## config.mk

```make
export PLATFORM = ihp-sg13g2
export DESIGN_NAME = calc_sequencer
export DESIGN_NICKNAME = d
export VERILOG_FILES = /design/src/rtl/calc_sequencer.sv
export SDC_FILE = /design/constraint.sdc
export NUM_CORES = 1
export LEC_CHECK = 0
export BUFFER_PORTS_ARGS = -buffer_cell sg13g2_buf_4
export CAP_MARGIN = 40
export CORE_MARGIN = 17
export CORE_UTILIZATION = 58
export CTS_CLUSTER_SIZE = 5
export DETAILED_ROUTE_END_ITERATION = 12
export PLACE_DENSITY = 0.83
export SLEW_MARGIN = 25
export SYNTH_ARGS = -nofsm -noshare
export SYNTH_HDL_FRONTEND = slang
export SYNTH_SLANG_ARGS = --single-unit
```

## constraint.sdc

```tcl
create_clock -name clk_i -period 2.1 [get_ports clk_i]
set_input_delay 0 -clock clk_i [delete_from_list [all_inputs] [get_ports clk_i]]
set_output_delay 0 -clock clk_i [all_outputs]
set_load 0.1 [all_outputs]
```

## src/rtl/calc_sequencer.sv

```systemverilog
// Calculator sequencer: reads an SRAM window, adds the two lanes of each word,
// packs two sums per result word and writes them back. Optional build macro: CALC_SAT_EN.
package calc_sequencer_pkg;
  typedef enum logic [2:0] {
    S_IDLE, S_READ, S_RWAIT, S_ADD, S_WSET, S_WRITE, S_END
  } state_t;

  typedef enum logic {LOWER = 1'b0, UPPER = 1'b1} buffer_loc_t;
endpackage

module calc_sequencer
  import calc_sequencer_pkg::*;
#(
  parameter int DATA_W        = 32,
  parameter int MEM_WORD_SIZE = 64,
  parameter int ADDR_W        = 9
) (
  input  logic                     clk_i,
  input  logic                     rst_i,
  input  logic                     start_i,
  input  logic [ADDR_W-1:0]        read_start_addr_i,
  input  logic [ADDR_W-1:0]        read_end_addr_i,
  input  logic [ADDR_W-1:0]        write_start_addr_i,
  output logic                     busy_o,
  output logic                     done_o,
  output logic                     err_o,
  output logic                     overflow_o,
  output logic                     mem_re_o,
  output logic [ADDR_W-1:0]        mem_raddr_o,
  input  logic [MEM_WORD_SIZE-1:0] mem_rdata_i,
  output logic                     mem_we_o,
  output logic [ADDR_W-1:0]        mem_waddr_o,
  output logic [MEM_WORD_SIZE-1:0] mem_wdata_o
);

  state_t                    state_q;
  buffer_loc_t               loc_q;
  logic [MEM_WORD_SIZE-1:0]  buf_q, buf_d, rdata_q;
  logic [ADDR_W-1:0]         rd_addr_q, rd_end_q, wr_addr_q;
  logic                      last_q;
  logic [DATA_W:0]           sum_full;
  logic [DATA_W-1:0]         sum_d;
  logic                      carry_d, at_last_d;

  logic                      busy_q, done_q, err_q, overflow_q, mem_re_q, mem_we_q;
  logic [ADDR_W-1:0]         mem_raddr_q, mem_waddr_q;
  logic [MEM_WORD_SIZE-1:0]  mem_wdata_q;

  // NOTE: every signal gets a default at the top of always_comb so no path
  // leaves it unassigned, which would otherwise infer a latch.
  always_comb begin
    sum_full  = {1'b0, rdata_q[DATA_W-1:0]} + {1'b0, rdata_q[MEM_WORD_SIZE-1:DATA_W]};
    carry_d   = sum_full[DATA_W];
`ifdef CALC_SAT_EN
    sum_d     = carry_d ? {DATA_W{1'b1}} : sum_full[DATA_W-1:0];
`else
    sum_d     = sum_full[DATA_W-1:0];
`endif
    at_last_d = (rd_addr_q == rd_end_q);
    buf_d     = buf_q;
    // The buffer is cleared after every write, so a LOWER fill leaves the upper half zero.
    if (loc_q == LOWER) buf_d = {{(MEM_WORD_SIZE-DATA_W){1'b0}}, sum_d};
    else                buf_d = {sum_d, buf_q[DATA_W-1:0]};
  end

  // NOTE: sequential state uses non-blocking assignments only, so every
  // register samples the pre-edge values regardless of statement order.
  always_ff @(posedge clk_i) begin
    if (rst_i) begin
      state_q     <= S_IDLE;
      loc_q       <= LOWER;
      buf_q       <= '0;
      rdata_q     <= '0;
      rd_addr_q   <= '0;
      rd_end_q    <= '0;
      wr_addr_q   <= '0;
      last_q      <= 1'b0;
      busy_q      <= 1'b0;
      done_q      <= 1'b0;
      err_q       <= 1'b0;
      overflow_q  <= 1'b0;
      mem_re_q    <= 1'b0;
      mem_we_q    <= 1'b0;
      mem_raddr_q <= '0;
      mem_waddr_q <= '0;
      mem_wdata_q <= '0;
    end else begin
      mem_re_q <= 1'b0;
      mem_we_q <= 1'b0;
      done_q   <= 1'b0;
      unique case (state_q)
        S_IDLE: begin
          if (start_i) begin
            rd_addr_q  <= read_start_addr_i;
            rd_end_q   <= read_end_addr_i;
            wr_addr_q  <= write_start_addr_i;
            overflow_q <= 1'b0;
            busy_q     <= 1'b1;
            err_q      <= (read_end_addr_i < read_start_addr_i);
            if (read_end_addr_i < read_start_addr_i) begin
              done_q  <= 1'b1;
              state_q <= S_END;
            end else begin
              mem_re_q    <= 1'b1;
              mem_raddr_q <= read_start_addr_i;
              state_q     <= S_READ;
            end
          end
        end
        S_READ:  state_q <= S_RWAIT;
        S_RWAIT: begin
          rdata_q <= mem_rdata_i;
          state_q <= S_ADD;
        end
        S_ADD: begin
          buf_q      <= buf_d;
          loc_q      <= (loc_q == LOWER) ? UPPER : LOWER;
          overflow_q <= overflow_q | carry_d;
          rd_addr_q  <= rd_addr_q + ADDR_W'(1);
          last_q     <= at_last_d;
          if (loc_q == UPPER || at_last_d) begin
            mem_waddr_q <= wr_addr_q;
            mem_wdata_q <= buf_d;
            state_q     <= S_WSET;
          end else begin
            mem_re_q    <= 1'b1;
            mem_raddr_q <= rd_addr_q + ADDR_W'(1);
            state_q     <= S_READ;
          end
        end
        S_WSET: begin
          mem_we_q <= 1'b1;
          state_q  <= S_WRITE;
        end
        S_WRITE: begin
          wr_addr_q <= wr_addr_q + ADDR_W'(1);
          buf_q     <= '0;
          loc_q     <= LOWER;
          if (last_q) begin
            done_q  <= 1'b1;
            state_q <= S_END;
          end else begin
            mem_re_q    <= 1'b1;
            mem_raddr_q <= rd_addr_q;
            state_q     <= S_READ;
          end
        end
        S_END: begin
          busy_q  <= 1'b0;
          state_q <= S_IDLE;
        end
        default: begin
          busy_q  <= 1'b0;
          state_q <= S_IDLE;
        end
      endcase
    end
  end

  assign busy_o      = busy_q;
  assign done_o      = done_q;
  assign err_o       = err_q;
  assign overflow_o  = overflow_q;
  assign mem_re_o    = mem_re_q;
  assign mem_raddr_o = mem_raddr_q;
  assign mem_we_o    = mem_we_q;
  assign mem_waddr_o = mem_waddr_q;
  assign mem_wdata_o = mem_wdata_q;

endmodule

```

### Word-level counts from Yosys, hierarchy flattened

Cells that the tools add are included.

| word-level totals | value |
|---|---|
| bits in registers | 216 |
| input bits | 94 |
| output and inout port bits | 88 |
| logic and storage cells | 78 |

| cells by class | value |
|---|---|
| $add $sub $neg | 3 |
| $lt $le $gt $ge | 1 |
| equal/unequal tests | 10 |
| mux-type cells | 32 |
| bitwise operators | 2 |
| reduce and logical (&&, ||, !) cells | 13 |

Operators by type and width:

| operator | number |
|---|---|
| two-way mux 64 bit | 1 |
| one-hot mux 32 bit (2 select lines) | 1 |
| two-way mux 9 bit | 6 |
| one-hot mux 9 bit (2 select lines) | 2 |
| adder 32 x 32 -> 33 bit | 1 |
| one-hot mux 9 bit (3 select lines) | 1 |
| adder 9 x 1 -> 9 bit, second input constant | 2 |
| one-hot mux 3 bit (6 select lines) | 1 |
| two-way mux 3 bit | 4 |
| two-way mux 1 bit | 11 |
| AND reduction 2 bit | 5 |
| == test 9 bit | 1 |
| less-than comparator 9 bit | 1 |
| != test 2 bit, second input constant | 4 |
| one-hot mux 1 bit (2 select lines) | 4 |
| == test 3 x 2 -> 1 bit, second input constant | 2 |
| == test 3 bit, second input constant | 2 |
| nonzero test 2 bit | 3 |
| AND reduction 5 bit | 1 |
| OR reduction 5 bit | 1 |
| == test 3 x 1 -> 1 bit, second input constant | 1 |
| zero test 3 bit | 1 |
| one-hot mux 1 bit (3 select lines) | 1 |
| nonzero test 3 bit | 1 |
| 3 further kinds | 3 |

### Logic depth before layout (Yosys ltp)

Gate-level depths: netlist of run 1.

| depth | value |
|---|---|
| depth after elaboration | 4 |
| mapped depth | 14 |
| mapped depth without buffers | 11 |

### Worst setup path before layout of run 1

No wires, ideal clock.

| timing | value |
|---|---|
| kind | reg-to-reg |
| from | reg rdata_q[34] |
| to | reg mem_wdata_q[29], in the netlist mem_wdata_o[29] |
| data arrival time | 1.670 ns |
| required time | 1.975 ns |
| path slack | 0.305 ns |
| stages on the path, launching flop included | 15 |
| path buffers | 3 |
| period minus slack after synthesis | 1.795 ns |
| cells stage by stage | dfrbpq_1 > or2_1 > buf_2 > and2_1 > a221oi_1 > or3_1 > buf_4 > a21oi_2 > or2_2 > a221oi_1 > buf_4 > nor3_1 > o21ai_1 > xnor2_1 > o21ai_1 |

| between the ends | value |
|---|---|
| cells in the longest elaborated chain, start to end | 2 |

RTL lines:

| element | RTL line | source |
|---|---|---|
| start: declaration | 38 | `logic [MEM_WORD_SIZE-1:0] buf_q, buf_d, rdata_q;` |
| start signal: assignment | 112 | `rdata_q <= mem_rdata_i;` |
| adder 32 x 32 -> 33 bit | 52 | `sum_full = {1'b0, rdata_q[DATA_W-1:0]} + {1'b0, rdata_q[MEM_WORD_SIZE-1:DATA_W]};` |
| two-way mux 64 bit | 62 | `if (loc_q == LOWER) buf_d = {{(MEM_WORD_SIZE-DATA_W){1'b0}}, sum_d};` |
| end signal: assignment | 123 | `mem_wdata_q <= buf_d;` |
| end: declaration | 47 | `logic [MEM_WORD_SIZE-1:0] mem_wdata_q;` |

No other way between the ends.
A chain may end at the register's enable or synchronous reset.

### Worst setup path after layout of run 1

| timing | value |
|---|---|
| from | reg rdata_q[33] |
| to | reg buf_q[13] |

| between the ends | value |
|---|---|
| cells in the longest elaborated chain, start to end | 3 |

RTL lines:

| element | RTL line | source |
|---|---|---|
| adder 32 x 32 -> 33 bit | 52 |  |
| two-way mux 64 bit | 62 |  |
| one-hot mux 32 bit (2 select lines) | 91 | `unique case (state_q)` |
| end signal: assignment | 116 | `buf_q <= buf_d;` |
| end: declaration | 38 |  |

No other way between the ends.

==> impl_metrics.tcl, run 1 <==
set metrics [dict create \
    die_y_um 225 \
    htree_levels 3 \
    r2r_start "rdata_q[33]$_SDFFE_PP0P_" \
    min_path_cells 4 \
    drc 0 \
    synthDistinctLibCells 32 \
    peakVddDrop_mv 8.89 \
    critPathBufInv 3 \
    viasPerCell 5.87 \
    post-route-util_pct 82.1 \
    tightest_slew_ns 0.359 \
    multi_input_area_um2 9380 \
    critPathLaunch "rdata_q[33]$_SDFFE_PP0P_" \
    holdPathEnd "rdata_q[10]$_SDFFE_PP0P_" \
    seq_area_um2 10600 \
    cts_buffer_depth 3 \
    gp_congestion 0.509 \
    status "finished with violations" \
    required_ns 2.26 \
    slew_viol_final 0 \
    cp_common_cell "o21ai_1" \
    syn_area_per_cell_um2 14.9 \
    hold_path_class "primary input to flip-flop" \
    cp-end-kind "flip-flop" \
    grt-busiest-layer "Metal2" \
    setup_tns_ns -0.360 \
    syn_inst 1421 \
    drive_above_1_share_pct 13.7 \
    grt.total_usage_pct 13.2 \
    drv_fanout 0 \
    grt.metal3_usage_pct 19.6 \
    cts_tree "built" \
    grt_setup_unrepaired "true" \
    path_max_fanout 5 \
    wl_um 52100 \
    synth_area_um2 21200 \
    root_buffer "buf_8" \
    taps 0 \
    area_growth_pct 39.6 \
    crit_cells 14 \
    setup_violations 13 \
    firstDrtPassIters 5 \
    grt_pass1_vias 11497 \
    first_iter_violations 920 \
    cap_violations 0 \
    io_buffers 181 \
    path_cells "a22oi_1 -> o21ai_1 -> buf_2 -> a221oi_1 -> or3_1 -> buf_1 -> a21oi_1 -> a221oi_1 -> buf_1 -> o21ai_1 -> o21ai_1 -> xnor2_1 -> mux2_1 -> o21ai_1" \
    worst_hold_slack_ns 0.233 \
    antenna_found_initial 0 \
    core_area_um2 36000 \
    cts_buffers 53 \
    critical-path-max-stage-delay_ns 0.22 \
    metal2_usage_pct 34.1 \
    final_common_cell "nand2_1" \
    worstReg2RegEnd "buf_q[13]$_SDFFE_PP0P_" \
    worstSetupPathType "flip-flop to flip-flop" \
    yosysSeqAreaShare_pct 50.0 \
    p_leak_nw 660 \
    slew-limit-headroom_pct 85.7 \
    reg2reg_depth 14 \
    layout_setup_ws_ns -0.127 \
    die_x_um 225 \
    skew_ns 0.00793 \
    grt_pass1_wl_um 79200 \
    dieArea_um2 50700 \
    clock.fmax_ghz 0.449 \
    start_util_pct 58.8 \
    min_from "mem_rdata_i[10]" \
    critPathLaunchType "flip-flop" \
    mostFrequentLayoutCells "nand2_1 (283), tiehi (216), dfrbpq_1 (206)" \
    n_fill_cell 1335 \
    fin_nets 2090 \
    post-dp-hpwl_um 37500 \
    clkTransAtPathRegs_ns 0.02 \
    fin_crit_sh_pct 106 \
    period_needed_ns 2.23 \
    p_per_area_nw_per_um2 456 \
    grt_overflow 0 \
    cpMaxStageDelayCell "a221oi_1" \
    num_vias 11743 \
    ys_ff_latch 216 \
    num_rows 50 \
    yosys_warnings 1 \
    clk_latency_ns 0.31 \
    critPathArrivalTime_ns 2.39 \
    clkSinkCount 216 \
    metal4_usage_pct 0.665 \
    pre_cts_ws_ns -0.0208 \
    hold_viol_final 0 \
    insertedDiodeCount 0 \
    critPathTopFamily "compound AO/OA/AOI/OAI gates" \
    wl_per_cell_um 26.0 \
    io_pins 182 \
    violations "setup timing" \
    grt_start_max_net_pins 9 \
    r2r_slack_ns -0.13 \
    ant_nets 0 \
]
-- worst max-delay path by stage --
stage                                         endpoint  slack (ns)
after detailed placement  mem_wdata_o[29]$_SDFFE_PP0P_       -0.02
final                           buf_q[13]$_SDFFE_PP0P_       -0.13
after floorplan           mem_wdata_o[29]$_SDFFE_PP0P_        0.31
after global placement    mem_wdata_o[29]$_SDFFE_PP0P_        0.09
after CTS                 mem_wdata_o[57]$_SDFFE_PP0P_        0.01
after global routing            buf_q[13]$_SDFFE_PP0P_       -0.19
-- power breakdown --
| part | internal [mW] | total [mW] | switching (mW) |
|---|---|---|---|
| clock network | 3.64 | 5.15 | 1.51 |
| registers | 6.03 | 6.27 | 0.239 |
| logic | 0.773 | 2.06 | 1.29 |
| total | 10.4 | 13.5 | 3.03 |
-- tightest hold or removal path: cells and delay by family --
kind                   cells  cell delay (ns)
buffers and inverters      2             0.43
AOI/OAI and AO/OA          1             0.05
and+or+nand+nor            1             0.03
-- area by class of cell --
class,instances,area share [%]
tie cells,216,5.30
repair buffers,423,17.8
multi-input cells,1025,31.7
inverters,61,1.13
flip-flops and latches,216,35.9
clock buffers,58,8.16
clock inverters,1,0.0184
-- cell families after synthesis --
logic type / after synthesis / synth area share, %
AOI/OAI and AO/OA: 379 / 17.3
xor gates and xnor gates: 70 / 4.80
muxes: 9 / 0.771
and+or+nand+nor: 567 / 21.2
DFF: 216 / 50.0
other: 1 / 0.0343
buffers and inverters: 179 / 5.92
-- Yosys cell counts (all sizes together) --
library cell	instances	area [µm²]
a21o	6	76.2
a21oi	184	1680
a221oi	21	305
a22oi	45	488
and2	17	154
and3	4	50.8
and4	3	43.5
buf	118	922
dfrbpq	216	10600
inv	61	332
mux2	9	163
nand2	285	2070
nand2b	16	145
nand3	25	227
nand3b	2	25.4
nand4	6	65.3
nor2	125	918
nor2b	11	99.8
nor3	48	435
nor4	6	65.3
o21ai	123	1120
or2	16	147
or3	3	38.1
tiehi	1	7.26
xnor2	43	624
xor2	27	392
-- stage by stage --
| step | total power [mW] | area (µm²) | cells |
|---|---|---|---|
| final | 13.5 | 29600 | 2000 |
| after global routing | 13.9 | 29600 | 2000 |
| after CTS | 13.3 | 29300 | 1973 |
| after detailed placement | 8.13 | 25300 | 1820 |
| after global placement | 8.05 | 25300 | 1820 |
| after floorplan | 7.54 | 22700 | 1636 |
-- layer usage --
layer	part of all wire [%]	up-vias	wire, µm
Metal3	42	508	21700
Metal1	-	5886	-
Metal5	0.29	-	153
Metal4	6.1	8	3200
Metal2	52	5341	27000
-- flip-flops by register name (all words and copies together), names as in the netlist, 3 cells and up --
register / count
buf_q: 32
rd_addr_q: 9
mem_wdata_o: 64
state_q: 3
mem_waddr_o: 9
mem_raddr_o: 9
rd_end_q: 9
rdata_q: 64
wr_addr_q: 9
-- timing repair --
action                                 4_1_cts  5_1_grt
setup endpoints to repair                   11       44
resized for setup                            0       19
pin swaps                                    1       44
hold buffers                                93        0
endpoints found under the hold margin       95        0
setup buffers                                1       27
Power figures use the tool's default switching activity.
==> inputs of run 2 (changes only) <==
- CELL_PAD_IN_SITES_DETAIL_PLACEMENT: default -> 1
- CELL_PAD_IN_SITES_GLOBAL_PLACEMENT: default -> 1
- CORE_UTILIZATION: 58 -> 45
- PLACE_DENSITY: 0.83 -> default
- PLACE_DENSITY_LB_ADDON: default -> 0.1
- TNS_END_PERCENT: default -> 100
==> run 2 against run 1 <==
Wire length grew 7.5%. Utilization shrank 17 points. Final cell count rose by 0.15%. Register-to-register slack better by 0.16 ns. The run now ends clean. Non-clock buffer count up 3. Die area rose by 24%. Final area increased by 0.17%.
==> impl_metrics.tcl, run 2 (synthesis results as in run 1) <==
set metrics [dict create \
    first_iter_violations 587 \
    required_ns 2.28 \
    worst_hold_slack_ns 0.235 \
    critPathBufInv 2 \
    cp-end-kind "flip-flop" \
    gp_congestion 0.511 \
    grt_overflow 0 \
    grt.total_usage_pct 11.5 \
    critPathLaunchType "flip-flop" \
    crit_path_end "buf_q[31]$_SDFFE_PP0P_" \
    dieArea_um2 63000 \
    cp_common_cell "o21ai_1" \
    cts_buffer_depth 3 \
    io_buffers 181 \
    cts_buffers 53 \
    taps 0 \
    crit_cells 13 \
    cpMaxStageDelayCell "dfrbpq_1" \
    metal2_usage_pct 28.5 \
    total_power_mw 13.5 \
    reg2reg_depth 13 \
    cap_violations 0 \
    status "finished, final reports clean" \
    min_from "mem_rdata_i[35]" \
    fin_nets 2093 \
    start_util_pct 46.2 \
    die_x_um 251 \
    peakVddDrop_mv 14.8 \
    critPathLaunch "rdata_q[0]$_SDFFE_PP0P_" \
    grt_setup_unrepaired "true" \
    grt_start_max_net_pins 9 \
    clkTransAtPathRegs_ns 0.02 \
    clock.fmax_ghz 0.484 \
    drive_above_1_share_pct 14.0 \
    n_fill_cell 2984 \
    setup_tns_ns 0 \
    clk_latency_ns 0.32 \
    worstReg2RegEnd "buf_q[31]$_SDFFE_PP0P_" \
    core_area_um2 45800 \
    p_leak_nw 1020 \
    root_buffer "buf_8" \
    critPathArrivalTime_ns 2.25 \
    slew-limit-headroom_pct 83.0 \
    skew_ns 0.0115 \
    period_needed_ns 2.06 \
    layout_setup_ws_ns 0.0357 \
    final_common_cell "nand2_1" \
    post-dp-hpwl_um 41400 \
    insertedDiodeCount 0 \
    metal4_usage_pct 0.227 \
    fin_crit_sh_pct 98.3 \
    tightest_slew_ns 0.427 \
    viasPerCell 5.70 \
    num_rows 56 \
    wl_per_cell_um 27.9 \
    grt_pass1_vias 11907 \
    ant_nets 0 \
    grt-busiest-layer "Metal2" \
    r2r_start "rdata_q[0]$_SDFFE_PP0P_" \
    pre_cts_ws_ns -0.0264 \
    cts_tree "built" \
    path_cells "nand2_2 -> o21ai_1 -> a221oi_1 -> or3_1 -> buf_2 -> a21oi_2 -> or2_2 -> a221oi_1 -> buf_2 -> o21ai_1 -> nand3_1 -> xnor2_1 -> o21ai_1" \
    critical-path-max-stage-delay_ns 0.20 \
    grt_pass1_wl_um 84900 \
    antenna_found_initial 0 \
    setup_violations 0 \
    path_max_fanout 5 \
    p_per_area_nw_per_um2 457 \
    hold_path_class "primary input to flip-flop" \
    slew_viol_final 0 \
    drc 0 \
    drv_fanout 0 \
    grt.metal3_usage_pct 18.2 \
    area_growth_pct 39.8 \
    clkSinkCount 216 \
    wl_um 56000 \
    num_vias 11420 \
    die_y_um 251 \
    firstDrtPassIters 4 \
    r2r_slack_ns 0.04 \
    worstSetupPathType "flip-flop to flip-flop" \
    critPathTopFamily "compound AO/OA/AOI/OAI gates" \
    io_pins 182 \
    mostFrequentLayoutCells "nand2_1 (284), tiehi (216), dfrbpq_1 (206)" \
    htree_levels 3 \
    hold_viol_final 0 \
]
run 2: cell count changes in the layout (fill, tap and decap cells not counted), sizes merged:
cell	before	now
buf	388	391
run 2: where the power goes:
part | switching (mW) | internal, mW
Clock | 1.54 | 3.64
Sequential | 0.242 | 6.03
Combinational | 1.29 | 0.783
run 2: how the worst min path moves through the flow:
stage / end / slack [ns] / cells after the start
after detailed placement: rdata_q[48]$_SDFFE_PP0P_ / 0.18 / 3
final: rdata_q[35]$_SDFFE_PP0P_ / 0.23 / 4
after floorplan: rd_end_q[0]$_SDFFE_PP0P_ / 0.11 / 2
after global routing: rdata_q[35]$_SDFFE_PP0P_ / 0.22 / 4
after global placement: rdata_q[51]$_SDFFE_PP0P_ / 0.17 / 3
after CTS: rdata_q[12]$_SDFFE_PP0P_ / 0.21 / 4
run 2: cell type report:
type / count / area [µm²] / area share (%)
Sequential cell: 216 / 10600 / 35.8
Multi-Input combinational cell: 1025 / 9370 / 31.7
Timing Repair Buffer: 426 / 5320 / 18.0
Clock buffer: 58 / 2410 / 8.15
Tie cell: 216 / 1570 / 5.29
Inverter: 61 / 332 / 1.12
Clock inverter: 1 / 5.44 / 0.0184
run 2: stage by stage:
| stage | cells | utilization, % | cell area, µm² |
|---|---|---|---|
| after floorplan | 1636 | - | 22700 |
| after global placement | 1821 | 55.3 | 25400 |
| after detailed placement | 1821 | 55.3 | 25400 |
| after CTS | 1975 | 64.0 | 29300 |
| after global routing | 2003 | 64.6 | 29600 |
| final | 2003 | 64.6 | 29600 |
run 2: timing repair:
action | CTS | global route
hold buffers | 93 | 0
gates cloned | 0 | 0
endpoints found under the hold margin | 95 | 0
pin swaps | 2 | 36
gates resized for setup | 0 | 19
setup buffers | 2 | 28
endpoints found under the setup margin | 9 | 55
run 2: worst register-to-register path: cells and delay by family, from the launching register on:
| kind | cells | stage delay (ns) |
|---|---|---|
| buffers and inverters | 2 | 0.24 |
| DFF | 1 | 0.20 |
| AOI/OAI and AO/OA | 6 | 0.76 |
| xor gates and xnor gates | 1 | 0.18 |
| and+or+nand+nor | 4 | 0.54 |
run 2: metal layers:
metal / vias to the layer above / wire, µm
Metal1: 5892 / -
Metal2: 5353 / 30100
Metal3: 175 / 24700
Metal4: 0 / 1180
Metal5: - / 0
==> inputs of run 3 (changes only) <==
- ABC_AREA: default -> 1
==> run 3 against run 2 <==
The flow now finishes with violations (setup timing). Global-route usage increased by 3.2 points. Die area decreased by 5.3%. Worst setup slack got worse by 0.64 ns. Area after synthesis decreased by 6.1%. Sequential power increased by 12%. Sequential cell count unchanged. Utilization increased by 3.0 points. Hold slack got worse by 0.013 ns. Final cell count increased by 1.6%. Via count increased by 4.1%.
==> impl_metrics.tcl, run 3 <==
set metrics [dict create \
    status "finished with violations" \
    violations "setup timing" \
    synthDistinctLibCells 27 \
    fin_cells 2035 \
    synth_area_um2 19900 \
    core_area_um2 43600 \
    yosysSeqAreaShare_pct 53.2 \
    synth_top_area_share_pct 53.2 \
    critPathTopFamily "simple AND/OR/NAND/NOR gates" \
    critPathLaunch "rdata_q[1]$_SDFFE_PP0P_" \
    critical-path-max-stage-delay_ns 0.22 \
    mostFrequentLayoutCells "buf_1 (221), tiehi (216), o21ai_1 (213)" \
    period_needed_ns 2.70 \
    worst_hold_slack_ns 0.222 \
    cts_buffers 53 \
    start_util_pct 45.6 \
    clk_latency_ns 0.32 \
    grt_pass1_wl_um 99300 \
    clock.fmax_ghz 0.370 \
    cpMaxStageDelayCell "dfrbpq_2" \
    synth_most_common_cell "dfrbpq_1" \
    required_ns 2.29 \
    slew_viol_final 0 \
    num_rows 55 \
    die_x_um 244 \
    fin_nets 2122 \
    final_common_cell "buf_1" \
    hold_path_class "primary input to flip-flop" \
    critPathArrivalTime_ns 2.90 \
    path_max_fanout 3 \
    peakVddDrop_mv 13.1 \
    htree_levels 3 \
    area_growth_pct 48.4 \
    setup_tns_ns -24.22 \
    dieArea_um2 59600 \
    yosys_warnings 1 \
    r2r_start "rdata_q[1]$_SDFFE_PP0P_" \
    post-dp-hpwl_um 37600 \
    place_inst 1798 \
    fin_crit_sh_pct 129 \
    tightest_slew_ns 0.615 \
    first_iter_violations 858 \
    root_buffer "buf_8" \
    cp_common_cell "nand2_2" \
    num_vias 11891 \
    hold_viol_final 0 \
    viasPerCell 5.84 \
    taps 0 \
    drc 0 \
    ant_nets 0 \
    worstSetupPathType "flip-flop to flip-flop" \
    crit_cells 33 \
    critPathBufInv 1 \
    grt_setup_unrepaired "true" \
    crit_path_end "buf_q[31]$_SDFFE_PP0P_" \
    insertedDiodeCount 0 \
    skew_ns 0.0141 \
    wl_per_cell_um 31.4 \
    synthTopCellsByCount "dfrbpq_1 (216), o21ai_1 (213), nand2_1 (207), a21oi_1 (205), inv_1 (128)" \
    gp_congestion 0.508 \
    grt_pass1_vias 12912 \
    cp-end-kind "flip-flop" \
    yosys.area.top_type "dfrbpq_1" \
    worstReg2RegEnd "buf_q[31]$_SDFFE_PP0P_" \
    post-route-util_pct 67.6 \
    wl_um 64000 \
    synth_area_leaders "dfrbpq_1 (53%), o21ai_1 (9.7%), a21oi_1 (9.4%)" \
    grt_start_max_net_pins 9 \
    io_buffers 181 \
    firstDrtPassIters 5 \
    layout_setup_ws_ns -0.601 \
    critPathLaunchType "flip-flop" \
    ys_ff_latch 216 \
    syn_area_per_cell_um2 15.1 \
    cts_buffer_depth 3 \
    grt.total_usage_pct 14.7 \
    slew-limit-headroom_pct 75.5 \
    cap_violations 0 \
    min_from "rst_i" \
    multi_input_area_um2 8190 \
    clkSinkCount 216 \
    r2r_slack_ns -0.60 \
    p_leak_nw 884 \
    cts_tree "built" \
    drv_fanout 0 \
    setup_violations 58 \
    die_y_um 244 \
    syn_inst 1320 \
    grt_overflow 0 \
    clkTransAtPathRegs_ns 0.03 \
    seq_area_um2 10600 \
    antenna_found_initial 1 \
    ys.flop_type "dfrbpq_1" \
    n_fill_cell 2850 \
    reg2reg_depth 33 \
    drive_above_1_share_pct 16.8 \
    io_pins 182 \
    p_per_area_nw_per_um2 554 \
]
==> run 3: power by group <==
group	total [mW]	internal (mW)	switching, mW
sequential	7.01	6.63	0.379
clock	5.29	3.66	1.63
combinational	4.03	1.38	2.64
total	16.3	11.7	4.65
==> run 3: logic make-up after synthesis <==
logic type / synth area share (%)
AND/OR/NAND/NOR: 16.8
buffers and inverters: 6.39
XOR/XNOR: 2.99
other: 0.0365
flip-flops: 53.2
AO/OA/AOI/OAI: 20.5
==> run 3: final cells by class <==
type,instances,share of cell area [%]
tie cells,216,5.32
inverters,130,2.42
clock buffers,61,8.26
multi-input cells,898,27.8
flip-flops and latches,216,35.9
repair buffers,513,20.3
clock inverters,1,0.0185
==> run 3: how the worst min path moves through the flow <==
stage | to | slack, ns | cells past startpoint
6_report | busy_o$_SDFFE_PP0P_ | 0.22 | 3
5_1_grt | mem_we_o$_SDFF_PP0_ | 0.20 | 3
4_1_cts | mem_we_o$_SDFF_PP0_ | 0.21 | 3
3_5_place_dp | busy_o$_SDFFE_PP0P_ | 0.17 | 2
3_3_place_gp | err_o$_SDFFE_PP0P_ | 0.17 | 2
2_1_floorplan | wr_addr_q[3]$_SDFFE_PP0P_ | 0.11 | 2
==> run 3: worst register-to-register path, delay by kind of cell (launching register included) <==
| family | cells | stage delay (ns) |
|---|---|---|
| AO/OA/AOI/OAI | 1 | 0.14 |
| buffers and inverters | 1 | 0.08 |
| flip-flops | 1 | 0.22 |
| AND/OR/NAND/NOR | 31 | 2.12 |
==> run 3: metrics by stage <==
step | power, mW | area, µm² | setup WS (ns)
after global placement | 10.3 | 24700 | -0.219
after CTS | 15.9 | 30000 | -0.314
final | 16.3 | 29500 | -0.601
after floorplan | 9.26 | 21400 | -0.0726
after global routing | 17.0 | 29500 | -0.914
after detailed placement | 10.4 | 24700 | -0.328
==> run 3: metal layers <==
layer / track usage [%] / part of all wire (%) / wire length, µm / vias to the layer above
Metal5: 0 / 0.064 / 41 / -
Metal4: 2.78 / 7.2 / 4620 / 12
Metal3: 18.4 / 36 / 23000 / 439
Metal2: 40.1 / 57 / 36300 / 5674
Metal1: - / - / - / 5766
==> run 3: what timing repair did <==
item / in CTS / in global routing
endpoints found under the hold margin: 100 / 0
pin swaps: 17 / 47
resized for setup: 17 / 40
setup buffers: 177 / 32
hold buffers: 94 / 0
setup endpoints to repair: 45 / 91
